### src/rtl/alu_muldiv_sequencer.sv
// Multi-cycle unsigned MUL (low word) / DIVU sequencer that borrows the shared
// combinational ALU for one shift-add or restoring-subtract step per clock.
module alu_muldiv_sequencer (
  input  logic        clk,
  input  logic        reset,
  input  logic        start,
  input  logic        op_sel,
  input  logic [31:0] operand_a,
  input  logic [31:0] operand_b,
  output logic        busy,
  output logic        done,
  output logic [31:0] result_lo,
  output logic [31:0] result_hi,
  output logic [31:0] alu_in_1,
  output logic [31:0] alu_in_2,
  output logic [3:0]  alu_op,
  input  logic [31:0] alu_result
);

  // Handshake: start is accepted only when idle (busy low); done pulses for
  // exactly one cycle and result_lo/result_hi stay valid until the next accept.
  typedef enum logic [1:0] {
    S_IDLE = 2'd0,
    S_STEP = 2'd1,
    S_DIVZ = 2'd2,
    S_DONE = 2'd3
  } state_e;

  localparam logic [3:0] ALU_ADD  = 4'b0000;
  localparam logic [3:0] ALU_SUB  = 4'b0001;
  localparam logic [3:0] ALU_IDLE = 4'b1111;

  state_e      state_q, state_d;
  logic [4:0]  cnt_q, cnt_d;
  logic        op_q, op_d;
  logic [31:0] opa_q, opa_d;   // mcand (MUL) / quo (DIVU)
  logic [31:0] opb_q, opb_d;   // mplier (MUL) / div (DIVU)
  logic [31:0] acc_q, acc_d;   // acc (MUL) / rem (DIVU)
  logic [31:0] res_lo_q, res_lo_d;
  logic [31:0] res_hi_q, res_hi_d;
  logic        busy_q, done_q;

  logic [31:0] shifted;
  logic        take;

  assign shifted = {acc_q[30:0], opa_q[31]};
  // rem[31] shifted out means the true partial remainder exceeds 32 bits.
  assign take    = acc_q[31] | (shifted >= opb_q);

  always_comb begin
    state_d  = state_q;
    cnt_d    = cnt_q;
    op_d     = op_q;
    opa_d    = opa_q;
    opb_d    = opb_q;
    acc_d    = acc_q;
    res_lo_d = res_lo_q;
    res_hi_d = res_hi_q;
    alu_in_1 = 32'd0;
    alu_in_2 = 32'd0;
    alu_op   = ALU_IDLE;
    case (state_q)
      S_IDLE: begin
        if (start) begin
          op_d  = op_sel;
          cnt_d = 5'd0;
          opa_d = operand_a;
          opb_d = operand_b;
          acc_d = 32'd0;
          state_d = (op_sel && operand_b == 32'd0) ? S_DIVZ : S_STEP;
        end
      end
      S_STEP: begin
        cnt_d = cnt_q + 5'd1;
        if (!op_q) begin
          alu_in_1 = acc_q;
          alu_in_2 = opa_q;
          alu_op   = ALU_ADD;
          if (opb_q[0]) acc_d = alu_result;
          opa_d = opa_q << 1;
          opb_d = opb_q >> 1;
        end else begin
          alu_in_1 = shifted;
          alu_in_2 = opb_q;
          alu_op   = ALU_SUB;
          acc_d    = take ? alu_result : shifted;
          opa_d    = {opa_q[30:0], take};
        end
        if (cnt_q == 5'd31) begin
          state_d  = S_DONE;
          res_lo_d = op_q ? opa_d : acc_d;
          res_hi_d = op_q ? acc_d : 32'd0;
        end
      end
      S_DIVZ: begin
        state_d  = S_DONE;
        res_lo_d = 32'hFFFF_FFFF;
        res_hi_d = opa_q;
      end
      S_DONE: state_d = S_IDLE;
      default: state_d = S_IDLE;
    endcase
  end

  always_ff @(posedge clk or posedge reset) begin
    if (reset) begin
      state_q  <= S_IDLE;
      cnt_q    <= 5'd0;
      op_q     <= 1'b0;
      opa_q    <= 32'd0;
      opb_q    <= 32'd0;
      acc_q    <= 32'd0;
      res_lo_q <= 32'd0;
      res_hi_q <= 32'd0;
      busy_q   <= 1'b0;
      done_q   <= 1'b0;
    end else begin
      state_q  <= state_d;
      cnt_q    <= cnt_d;
      op_q     <= op_d;
      opa_q    <= opa_d;
      opb_q    <= opb_d;
      acc_q    <= acc_d;
      res_lo_q <= res_lo_d;
      res_hi_q <= res_hi_d;
      busy_q   <= (state_d != S_IDLE);
      done_q   <= (state_d == S_DONE);
    end
  end

  assign busy      = busy_q;
  assign done      = done_q;
  assign result_lo = res_lo_q;
  assign result_hi = res_hi_q;

endmodule

### config.mk
export PLATFORM = asap7
export DESIGN_NAME = alu_muldiv_sequencer
export DESIGN_NICKNAME = d
export VERILOG_FILES = /design/src/rtl/alu_muldiv_sequencer.sv
export SDC_FILE = /design/constraint.sdc
export NUM_CORES = 1
export LEC_CHECK = 0
export BUFFER_PORTS_ARGS = -buffer_cell BUFx2_ASAP7_75t_R
export CORE_MARGIN = 1
export CORE_UTILIZATION = 56
export CORNER = WC
export CTS_CLUSTER_SIZE = 8
export DETAILED_ROUTE_END_ITERATION = 6
export PLACE_DENSITY = 0.8
export SYNTH_ARGS = -nofsm -noshare
export SYNTH_HDL_FRONTEND = slang
export SYNTH_SLANG_ARGS = --single-unit
### constraint.sdc
# times in ps, capacitances in fF
create_clock -name clk -period 1110 [get_ports clk]
set_input_delay 222 -clock clk [delete_from_list [all_inputs] [get_ports clk]]
set_output_delay 222 -clock clk [all_outputs]
set_load 1 [all_outputs]
==> tab_implementation.tex, run 1 <==
\begin{tabular}{lr}
\hline
Metric & Value \\
\hline
\multicolumn{2}{l}{\textbf{Detailed routing}} \\
\quad Length of routed M4 wiring & 879 µm \\
\quad Via-to-Cell Ratio & 8.74 \\
\quad Violation count after the first detailed-routing iteration & 486 \\
\quad Number of detailed-route iterations in the first pass & 4 \\
\quad M2 WL & 1.54 mm \\
\quad Routed wire per std cell & 2.82 µm \\
\quad Antenna-violating nets left & 0 \\
\quad Via count & 15800 \\
\quad Detailed Route WL & 5.11 mm \\
\quad M3 wire length & 2.47 mm \\
\quad Total DRC errors in the routed layout & 0 \\
\multicolumn{2}{l}{\textbf{Logic synthesis}} \\
\quad Number of synthesized register bits & 170 \\
\quad Count of synthesis-stage warnings from yosys & 1 \\
\quad Largest cells by area after synthesis & DFFASRHQNx1, OA211x2, NAND2x1, BUFx2, AO21x1 \\
\quad Post-synthesis async set-or-reset flop share & 1.00 \\
\quad Area of the mapped netlist & 187 µm² \\
\quad Top cell type's share of synthesized area & 0.345 \\
\quad Distinct cell type count after synthesis & 39 \\
\quad Mean post-synth cell area & 0.128 µm² \\
\quad Post-synthesis cell type with the largest combined area & DFFASRHQNx1 \\
\quad Sequential element share of the synthesized area & 0.345 \\
\quad Dominant cell by count in the synthesized netlist & BUFx2 \\
\quad Most used DFF post-synth & DFFASRHQNx1 \\
\quad Cells after synthesis & 1455 \\
\quad Top cells by instance count after synthesis & BUFx2, DFFASRHQNx1, NAND2x1 \\
\multicolumn{2}{l}{\textbf{GRT}} \\
\quad GRT Total Usage & 0.146 \\
\quad GR Overflow Total & 0 \\
\quad Maximum number of pins on one net before global-route repair & 123 \\
\quad Number of global-route vias before repair & 13600 \\
\quad First-pass GRT wire length & 7.55 mm \\
\multicolumn{2}{l}{\textbf{Place}} \\
\quad DP HPWL & 3.38 mm \\
\quad RePlAce Congestion & 0.585 \\
\quad Total of buffers placed on input and output ports & 233 \\
\multicolumn{2}{l}{\textbf{Clocking}} \\
\quad Post-CTS setup buffers & 0 \\
\quad Cts hold-fix bufs & 0 \\
\quad Clock transition at the registers of the reported paths & 26 ps \\
\quad Master cell of the clock root buffer & BUFx4 \\
\quad Number of clock sinks seen by CTS & 170 \\
\quad Number of instances resized during post-cts repair & 0 \\
\quad Bufs on Longest Clock Path & 2 \\
\quad TritonCTS buffer count & 17 \\
\quad Clock latency at the later pin of the worst-skew pair & 130 ps \\
\quad Clock tree from TritonCTS & built \\
\quad CTS H-tree lvls & 4 \\
\multicolumn{2}{l}{\textbf{Worst hold path}} \\
\quad Min-delay worst type & register to register \\
\multicolumn{2}{l}{\textbf{Setup path}} \\
\quad Maximum fanout encountered on the critical timing path & 122 \\
\quad Worst setup path class & register to output pin \\
\quad Sort of element at the end of the critical path & output pin \\
\quad Crit-path max cell delay & 123 ps \\
\quad Critical-path cell list & INVx1 -> AND2x2 -> BUFx5 -> OA211x2 -> BUFx2 \\
\quad Sort of element at the start of the critical path & register \\
\quad Crit path required time & 888 ps \\
\quad Slowest CP cell & OA211x2 \\
\quad Arrival time at the worst endpoint & 635 ps \\
\multicolumn{2}{l}{\textbf{Timing}} \\
\quad Normalized max-slew margin & 0.0757 \\
\quad Unrepaired setup endpoints after global routing & no \\
\quad Number of hold violations in the final report & 0 \\
\quad Worst Clk Skew & 9.35 ps \\
\quad Slew of the pin with the lowest slew margin & 296 ps \\
\quad Count of final setup violators & 0 \\
\quad Fin Setup TNS & 0 ps \\
\quad Achievable frequency & 1170 MHz \\
\quad Final clock period utilization by the worst path & 0.772 \\
\quad Max-slew violation count & 0 \\
\quad Shortest period the worst path allows & 857 ps \\
\quad Final hold slack & 90.2 ps \\
\multicolumn{2}{l}{\textbf{Die}} \\
\quad Placeable core region & 329 µm² \\
\quad I/O pin cnt & 234 \\
\quad Number of placement rows & 67 \\
\quad Die boundary width & 20.3 µm \\
\quad Die Area & 410 µm² \\
\quad Die span in y & 20.3 µm \\
\quad Initial core utilization & 0.567 \\
\multicolumn{2}{l}{\textbf{Layout}} \\
\quad Number of antenna diodes & 0 \\
\quad Fin nets & 1762 \\
\quad Layout overhead on the synthesized area & 8.61\% \\
\quad Share of layout cells above drive strength 1 & 0.300 \\
\multicolumn{2}{l}{\textbf{Pwr}} \\
\quad Total leakage power & 1910 nW \\
\quad PD cells & 5200 mW/mm² \\
\quad Peak supply drop & 2.77 mV \\
\multicolumn{2}{l}{\textbf{Job}} \\
\quad Max-Cap Viols & 0 \\
\multicolumn{2}{l}{\textbf{Outcome}} \\
\quad Result of the run & completed \\
\hline
\end{tabular}
==> per-stage QoR <==
step,cells,area [µm²],power (mW),util,setup WS [ps]
2_1_floorplan,1624,194,0.908,-,71.4
3_3_place_gp,1777,197,0.917,0.599,315
3_5_place_dp,1777,197,0.924,0.599,305
4_1_cts,1809,203,1.05,0.616,291
5_1_grt,1809,203,1.09,0.616,236
6_report,1809,203,1.05,0.616,253
==> power breakdown <==
part | switching [mW] | internal (mW)
logic | 0.332 | 0.326
clock network | 0.0584 | 0.0646
registers | 0.0598 | 0.211
==> critical path: cells and delay by family, from the launching register on <==
family,cells,cell delay (ps)
buffers and inverters,3,180
AO/OA/AOI/OAI,1,123
flip-flops,1,89
AND/OR/NAND/NOR,1,60
==> routing by layer <==
layer	vias to the layer above	GRT usage	share of wire
M6	0	0.00108	0.00059
M2	8415	0.338	0.30
M5	2	0.0398	0.041
M3	1792	0.295	0.48
M7	-	0	0
M1	5376	-	-
M4	228	0.0423	0.17
==> sequential cells by signal (all words and copies together), names as in the netlist <==
signal	count
acc_q	32
result_hi	32
done	1
op_q	1
result_lo	32
busy	1
state_q	2
opb_q	32
cnt_q	5
opa_q	32
==> worst paths after layout <==
check	end	slack, ps	from	cells past startpoint
setup / recovery	alu_in_1[23]	253	state_q[0]$_DFF_PP0_	5
max in group asynchronous	acc_q[10]$_DFFE_PP0P_	771	reset	3
setup reg to reg	acc_q[4]$_DFFE_PP0P_	288	opb_q[29]$_DFFE_PP0P_	9
min in group asynchronous	opa_q[11]$_DFFE_PP0P_	118	reset	2
hold reg to reg	result_lo[0]$_DFFE_PP0P_	90	result_lo[0]$_DFFE_PP0P_	1
hold / removal	result_lo[0]$_DFFE_PP0P_	90	result_lo[0]$_DFFE_PP0P_	1
==> cell families after synthesis <==
kind of cell,Yosys count,share of synthesized area
AOI/OAI and AO/OA,555,0.341
xor gates and xnor gates,20,0.0173
adders and majority gates,3,0.00211
buffers and inverters,387,0.141
DFF,170,0.345
other,1,0.000234
and+or+nand+nor,319,0.153
==> cells in the final DEF (no fill, tap or decap), types with 37 or more instances in the layout <==
cell type,netlist,layout
BUFx2,195,244
DFFASRHQNx1,170,170
TIEHIx1,1,170
NAND2x1,165,165
OA211x2,163,163
INVx1,155,149
AO21x1,130,128
AND3x1,76,76
AO32x1,65,65
AO22x1,63,63
AO221x1,43,43
NOR2x1,37,37
==> area by class of cell <==
type	instances	area (µm²)
multi-input combinational	897	95.9
sequential	170	64.4
clock inverter	11	1.22
inverter	155	6.97
fill	1825	127
timing repair buffer	251	18.6
clock buffer	21	4.13
tie	170	7.44
tap	134	3.91
Note: power is estimated with default switching activity, not from simulation.
==> run 2, diff against run 1 <==
==> constraint.sdc (replaced) <==
# times in ps, capacitances in fF
create_clock -name clk -period 790 [get_ports clk]
set_input_delay 158 -clock clk [delete_from_list [all_inputs] [get_ports clk]]
set_output_delay 158 -clock clk [all_outputs]
set_load 1 [all_outputs]
==> tab_implementation.tex, run 2 (synthesis gave the netlist of run 1 again) <==
\begin{tabular}{lr}
\hline
Metric & Value \\
\hline
\multicolumn{2}{l}{\textbf{Outcome}} \\
\quad Result of the run & completed \\
\multicolumn{2}{l}{\textbf{Timing}} \\
\quad Slack of the critical path & 39.9 ps \\
\quad Shortest period the worst path allows & 750 ps \\
\quad Normalized max-slew margin & 0.263 \\
\quad Unrepaired setup endpoints after global routing & no \\
\quad Number of hold violations in the final report & 0 \\
\quad Slew of the pin with the lowest slew margin & 236 ps \\
\quad Achievable frequency & 1330 MHz \\
\quad Max-slew violation count & 0 \\
\quad Worst Clk Skew & 8.72 ps \\
\quad Fin Setup TNS & 0 ps \\
\quad Count of final setup violators & 0 \\
\quad Final clock period utilization by the worst path & 0.949 \\
\multicolumn{2}{l}{\textbf{Clocking}} \\
\quad Bufs on Longest Clock Path & 2 \\
\quad Master cell of the clock root buffer & BUFx4 \\
\quad Clock tree from TritonCTS & built \\
\quad Clock latency at the later pin of the worst-skew pair & 130 ps \\
\quad Number of clock sinks seen by CTS & 170 \\
\quad CTS H-tree lvls & 4 \\
\quad Post-CTS setup buffers & 0 \\
\quad Cts hold-fix bufs & 0 \\
\quad Number of instances resized during post-cts repair & 0 \\
\quad TritonCTS buffer count & 17 \\
\quad Clock transition at the registers of the reported paths & 27 ps \\
\multicolumn{2}{l}{\textbf{Die}} \\
\quad Number of placement rows & 67 \\
\quad I/O pin cnt & 234 \\
\quad Die Area & 410 µm² \\
\quad Initial core utilization & 0.567 \\
\quad Die span in y & 20.3 µm \\
\quad Placeable core region & 329 µm² \\
\quad Die boundary width & 20.3 µm \\
\multicolumn{2}{l}{\textbf{Setup path}} \\
\quad Crit path buffers/inverters & 3 \\
\quad Critical-path cell list & INVx4 -> BUFx5 -> NAND2x1 -> OA211x2 -> BUFx2 \\
\quad Sort of element at the end of the critical path & output pin \\
\quad Worst setup path class & register to output pin \\
\quad Crit path required time & 632 ps \\
\quad Sort of element at the start of the critical path & register \\
\quad Arrival time at the worst endpoint & 592 ps \\
\quad Slowest CP cell & BUFx5 \\
\quad Maximum fanout encountered on the critical timing path & 53 \\
\quad Crit-path max cell delay & 112 ps \\
\quad Cell type group with the largest total delay on the critical path & buffers and inverters \\
\multicolumn{2}{l}{\textbf{Detailed routing}} \\
\quad Via-to-Cell Ratio & 8.72 \\
\quad Antenna-violating nets left & 0 \\
\quad Routed wire per std cell & 2.84 µm \\
\quad Violation count after the first detailed-routing iteration & 620 \\
\quad Via count & 15900 \\
\quad Total DRC errors in the routed layout & 0 \\
\quad Detailed Route WL & 5.16 mm \\
\quad Number of detailed-route iterations in the first pass & 5 \\
\multicolumn{2}{l}{\textbf{GRT}} \\
\quad Number of global-route vias before repair & 14000 \\
\quad GRT Total Usage & 0.149 \\
\quad First-pass GRT wire length & 7.70 mm \\
\quad GR Overflow Total & 0 \\
\quad Maximum number of pins on one net before global-route repair & 75 \\
\multicolumn{2}{l}{\textbf{Layout}} \\
\quad Commonest non-fill, non-tap cells in the layout & BUFx2, DFFASRHQNx1, TIEHIx1 \\
\quad Number of antenna diodes & 0 \\
\quad Post-route core utilization & 0.618 \\
\quad Layout overhead on the synthesized area & 9.06\% \\
\quad Share of layout cells above drive strength 1 & 0.304 \\
\quad Filler instances & 1747 \\
\quad Fin nets & 1772 \\
\quad Most frequent standard cell in the layout excluding fill and tap cells & BUFx2 \\
\multicolumn{2}{l}{\textbf{Pwr}} \\
\quad Total leakage power & 1930 nW \\
\quad Proportion of power drawn by flip-flops and latches & 0.257 \\
\quad PD cells & 7280 mW/mm² \\
\quad Peak supply drop & 3.99 mV \\
\quad Power dissipated by switching net loads & 0.636 mW \\
\quad Clock network fraction of design power & 0.114 \\
\quad Internal & 0.844 mW \\
\quad Switching Fraction & 0.429 \\
\quad Part of the total power dissipated in combinational logic & 0.629 \\
\multicolumn{2}{l}{\textbf{Place}} \\
\quad Total of buffers placed on input and output ports & 233 \\
\quad DP HPWL & 3.45 mm \\
\quad RePlAce Congestion & 0.590 \\
\quad Post-placement setup slack & 71.7 ps \\
\multicolumn{2}{l}{\textbf{Job}} \\
\quad Max-Cap Viols & 0 \\
\multicolumn{2}{l}{\textbf{Worst hold path}} \\
\quad Min-delay worst type & input port to register \\
\hline
\end{tabular}
run 2: cell types whose count changed in the layout (fill, tap and decap cells not counted), moves of 2 or more:
cell,delta
BUFx8,-2
BUFx6f,+2
INVx6,+2
BUFx3,+4
BUFx2,+5
run 2: area by class of cell:
| type | instances | area (µm²) | share of cell area |
|---|---|---|---|
| clock buffers | 21 | 3.92 | 0.0193 |
| repair buffers | 261 | 19.6 | 0.0964 |
| well taps | 134 | 3.91 | 0.0192 |
| inverters | 155 | 7.00 | 0.0344 |
| multi-input cells | 897 | 95.9 | 0.471 |
| flip-flops and latches | 170 | 64.4 | 0.317 |
| tie cells | 170 | 7.44 | 0.0365 |
| clock inverters | 11 | 1.27 | 0.00623 |
run 2: per-stage QoR:
step / hold WS (ps) / area [µm²] / instances / power [mW]
2_1_floorplan: 80.5 / 194 / 1624 / 1.27
3_3_place_gp: 84.0 / 198 / 1787 / 1.29
3_5_place_dp: 84.5 / 198 / 1787 / 1.30
4_1_cts: 63.5 / 203 / 1819 / 1.47
5_1_grt: 59.2 / 203 / 1819 / 1.53
6_report: 66.5 / 203 / 1819 / 1.48
run 2: per-layer routing:
| layer | global-route usage | routed length, µm |
|---|---|---|
| M7 | 0 | 0 |
| M6 | 0 | 0 |
| M5 | 0.0426 | 238 |
| M4 | 0.0499 | 930 |
| M3 | 0.301 | 2490 |
| M2 | 0.337 | 1510 |
run 2: worst paths after layout:
path	endpoint	slack, ps	start	cells after the start
setup / recovery	alu_in_1[11]	40	op_q$_DFFE_PP0P_	5
max in group asynchronous	result_lo[3]$_DFFE_PP0P_	516	reset	3
hold / removal	opb_q[31]$_DFFE_PP0P_	66	operand_b[31]	2
min in group asynchronous	result_lo[11]$_DFFE_PP0P_	69	reset	2
hold reg to reg	result_lo[0]$_DFFE_PP0P_	86	result_lo[0]$_DFFE_PP0P_	1
setup reg to reg	acc_q[21]$_DFFE_PP0P_	61	acc_q[30]$_DFFE_PP0P_	9
run 2: power by group through the flow:
stage | Clock [mW] | Combinational, mW | Sequential, mW
CTS | 0.169 | 0.925 | 0.379
detailed placement | 0 | 0.921 | 0.383
floorplan | 0 | 0.912 | 0.361
global route | 0.176 | 0.971 | 0.385
global placement | 0 | 0.913 | 0.381
finish | 0.169 | 0.932 | 0.381
==> run 3, diff against run 2 <==
--- a/config.mk
+++ b/config.mk
@@ -5,13 +5,14 @@
 export SDC_FILE = /design/constraint.sdc
 export NUM_CORES = 1
 export LEC_CHECK = 0
+export ABC_AREA = 1
 export BUFFER_PORTS_ARGS = -buffer_cell BUFx2_ASAP7_75t_R
 export CORE_MARGIN = 1
 export CORE_UTILIZATION = 56
 export CORNER = WC
 export CTS_CLUSTER_SIZE = 8
 export DETAILED_ROUTE_END_ITERATION = 6
-export PLACE_DENSITY = 0.8
+export PLACE_DENSITY = 0.81
 export SYNTH_ARGS = -nofsm -noshare
 export SYNTH_HDL_FRONTEND = slang
 export SYNTH_SLANG_ARGS = --single-unit
==> tab_implementation.tex, run 3 <==
\begin{tabular}{lr}
\hline
Metric & Value \\
\hline
\multicolumn{2}{l}{\textbf{Job}} \\
\quad Max-Cap Viols & 0 \\
\multicolumn{2}{l}{\textbf{Place}} \\
\quad Total of buffers placed on input and output ports & 233 \\
\quad Total placed cells including tap cells & 1784 \\
\quad DP HPWL & 3.01 mm \\
\quad RePlAce Congestion & 0.577 \\
\multicolumn{2}{l}{\textbf{Logic synthesis}} \\
\quad Dominant cell by count in the synthesized netlist & INVx1 \\
\quad Number of synthesized register bits & 170 \\
\quad Largest cells by area after synthesis & DFFASRHQNx1, OAI21x1, NAND2x1, INVx1, BUFx2 \\
\quad Most used DFF post-synth & DFFASRHQNx1 \\
\quad Top cells by instance count after synthesis & INVx1, DFFASRHQNx1, BUFx2 \\
\quad Mean post-synth cell area & 0.128 µm² \\
\quad Top cell type's share of synthesized area & 0.371 \\
\quad Sequential element share of the synthesized area & 0.371 \\
\quad Count of synthesis-stage warnings from yosys & 1 \\
\quad Distinct cell type count after synthesis & 28 \\
\quad Cells after synthesis & 1361 \\
\quad Post-synthesis cell type with the largest combined area & DFFASRHQNx1 \\
\quad Area of the mapped netlist & 174 µm² \\
\quad Post-synthesis async set-or-reset flop share & 1.00 \\
\multicolumn{2}{l}{\textbf{Timing}} \\
\quad Fin Setup TNS & 0 ps \\
\quad Slew of the pin with the lowest slew margin & 278 ps \\
\quad Number of hold violations in the final report & 0 \\
\quad Final clock period utilization by the worst path & 0.965 \\
\quad Worst Clk Skew & 9.12 ps \\
\quad Shortest period the worst path allows & 763 ps \\
\quad Count of final setup violators & 0 \\
\quad Normalized max-slew margin & 0.131 \\
\quad Achievable frequency & 1310 MHz \\
\quad Max-slew violation count & 0 \\
\quad Unrepaired setup endpoints after global routing & no \\
\multicolumn{2}{l}{\textbf{Layout}} \\
\quad Number of non-filler instances in the completed layout & 1815 \\
\quad Share of layout cells above drive strength 1 & 0.287 \\
\quad Fin nets & 1775 \\
\quad Layout overhead on the synthesized area & 15.0\% \\
\quad Number of antenna diodes & 0 \\
\quad Post-route core utilization & 0.659 \\
\quad Area of the multi-input gates & 89.2 µm² \\
\quad Register area & 64.4 µm² \\
\quad Most frequent standard cell in the layout excluding fill and tap cells & BUFx2 \\
\quad Filler instances & 1627 \\
\quad Commonest non-fill, non-tap cells in the layout & BUFx2, INVx1, DFFASRHQNx1, TIEHIx1, NAND2x1 \\
\multicolumn{2}{l}{\textbf{Clocking}} \\
\quad Clock tree from TritonCTS & built \\
\quad Clock latency at the later pin of the worst-skew pair & 129 ps \\
\quad Number of clock sinks seen by CTS & 170 \\
\quad Bufs on Longest Clock Path & 2 \\
\quad TritonCTS buffer count & 17 \\
\quad Master cell of the clock root buffer & BUFx4 \\
\quad CTS H-tree lvls & 4 \\
\quad Post-CTS setup buffers & 0 \\
\quad Clock transition at the registers of the reported paths & 25 ps \\
\quad Cts hold-fix bufs & 0 \\
\multicolumn{2}{l}{\textbf{Setup path}} \\
\quad Terminus of the critical flop-to-flop path & opb\_q[10]\$\_DFFE\_PP0P\_ \\
\quad Source of the worst register-to-register timing path & state\_q[1]\$\_DFF\_PP0\_ \\
\quad Crit path required time & 632 ps \\
\quad R2R Setup Slk & 159 ps \\
\quad Maximum fanout encountered on the critical timing path & 80 \\
\quad Depth of the worst register-to-register path & 7 \\
\quad Worst setup path class & register to output pin \\
\quad Arrival time at the worst endpoint & 605 ps \\
\quad Sort of element at the start of the critical path & register \\
\quad Sort of element at the end of the critical path & output pin \\
\multicolumn{2}{l}{\textbf{GRT}} \\
\quad First-pass GRT wire length & 6.80 mm \\
\quad Maximum number of pins on one net before global-route repair & 81 \\
\quad Number of global-route vias before repair & 12800 \\
\quad GRT Total Usage & 0.139 \\
\quad GR Overflow Total & 0 \\
\multicolumn{2}{l}{\textbf{Detailed routing}} \\
\quad Antenna-violating nets left & 0 \\
\quad Violation count after the first detailed-routing iteration & 408 \\
\quad Length of routed M4 wiring & 683 µm \\
\quad Routed wire per std cell & 2.47 µm \\
\quad M3 wire length & 2.20 mm \\
\quad Number of detailed-route iterations in the first pass & 6 \\
\quad Via count & 14100 \\
\quad Detailed Route WL & 4.47 mm \\
\quad M2 WL & 1.43 mm \\
\quad Via-to-Cell Ratio & 7.77 \\
\quad Total DRC errors in the routed layout & 0 \\
\multicolumn{2}{l}{\textbf{Die}} \\
\quad Placeable core region & 303 µm² \\
\quad I/O pin cnt & 234 \\
\quad Die boundary width & 19.6 µm \\
\quad Number of placement rows & 64 \\
\quad Die span in y & 19.6 µm \\
\quad Die Area & 385 µm² \\
\quad Initial core utilization & 0.573 \\
\multicolumn{2}{l}{\textbf{Pwr}} \\
\quad Total leakage power & 1820 nW \\
\quad Peak supply drop & 2.58 mV \\
\quad PD cells & 8040 mW/mm² \\
\multicolumn{2}{l}{\textbf{Outcome}} \\
\quad Result of the run & completed \\
\multicolumn{2}{l}{\textbf{Worst hold path}} \\
\quad Min-delay worst type & input port to asynchronous set/reset pin \\
\hline
\end{tabular}
## run 3: changes by cell type after synthesis, moves of 61 or more
cell	change
OAI21x1	+74
NOR2x1	+67
INVx1	+76
OA21x2	+61
OA211x2	-163
AO22x1	-63
BUFx2	-67
## run 3: timing repair
item | in CTS | in global routing
hold endpoints to repair | 0 | 0
resized for setup | 0 | 2
setup endpoints to repair | 0 | 13
## run 3: layer usage
layer,global-route usage,part of all wire,vias up
M1,-,-,4976
M2,0.318,0.32,7579
M3,0.290,0.49,1359
M4,0.0394,0.15,178
M5,0.0313,0.032,6
M6,0,0,4
M7,0.00176,0.0020,-
## run 3: report_power, final
part	switching (mW)	internal, mW
Sequential	0.0625	0.327
Clock	0.0773	0.0909
Combinational	0.562	0.484
Total	0.702	0.902
## run 3: kinds of logic after synthesis
kind of cell	synth area share
other cells	0.000252
compound gates	0.320
buf+inv	0.115
simple gates	0.157
flops	0.371
fa+ha+maj	0.00755
xor+xnor	0.0286
## run 3: worst max path at each step
| stage | startpoint | to | slack, ps | depth (start not counted) |
|---|---|---|---|---|
| floorplan | state_q[1]$_DFF_PP0_ | alu_op[2] | 172 | 8 |
| global placement | state_q[1]$_DFF_PP0_ | alu_in_1[21] | 166 | 5 |
| detailed placement | state_q[1]$_DFF_PP0_ | alu_in_1[16] | 159 | 5 |
| CTS | state_q[1]$_DFF_PP0_ | alu_in_1[16] | 18 | 5 |
| global route | state_q[1]$_DFF_PP0_ | alu_in_1[16] | 14 | 5 |
| finish | state_q[1]$_DFF_PP0_ | alu_in_1[15] | 27 | 5 |
## run 3: area by class of cell
cell class              instances  area share
clock buffers                  23      0.0214
tie cells                     170      0.0372
inverters                     231      0.0519
clock inverters                 8     0.00365
repair buffers                259      0.0979
well taps                     128      0.0187
flip-flops and latches        170       0.323
multi-input cells             826       0.447
## run 3: critical path, cell delays in order, from the launching register on
cell         delay, ps
DFFASRHQNx1         95
BUFx6f              91
AND3x1              65
BUFx2               97
AO32x1              70
BUFx2               33
## run 3: stage by stage
| step | power [mW] | area [µm²] | worst slack [ps] | hold slack [ps] |
|---|---|---|---|---|
| 2_1_floorplan | 1.26 | 181 | 172 | 80.4 |
| 3_5_place_dp | 1.43 | 195 | 159 | 85.2 |
| 6_report | 1.61 | 200 | 27.4 | 53.4 |
| 5_1_grt | 1.66 | 200 | 13.8 | 51.1 |
| 3_3_place_gp | 1.42 | 195 | 166 | 88.5 |
| 4_1_cts | 1.60 | 200 | 17.7 | 55.3 |
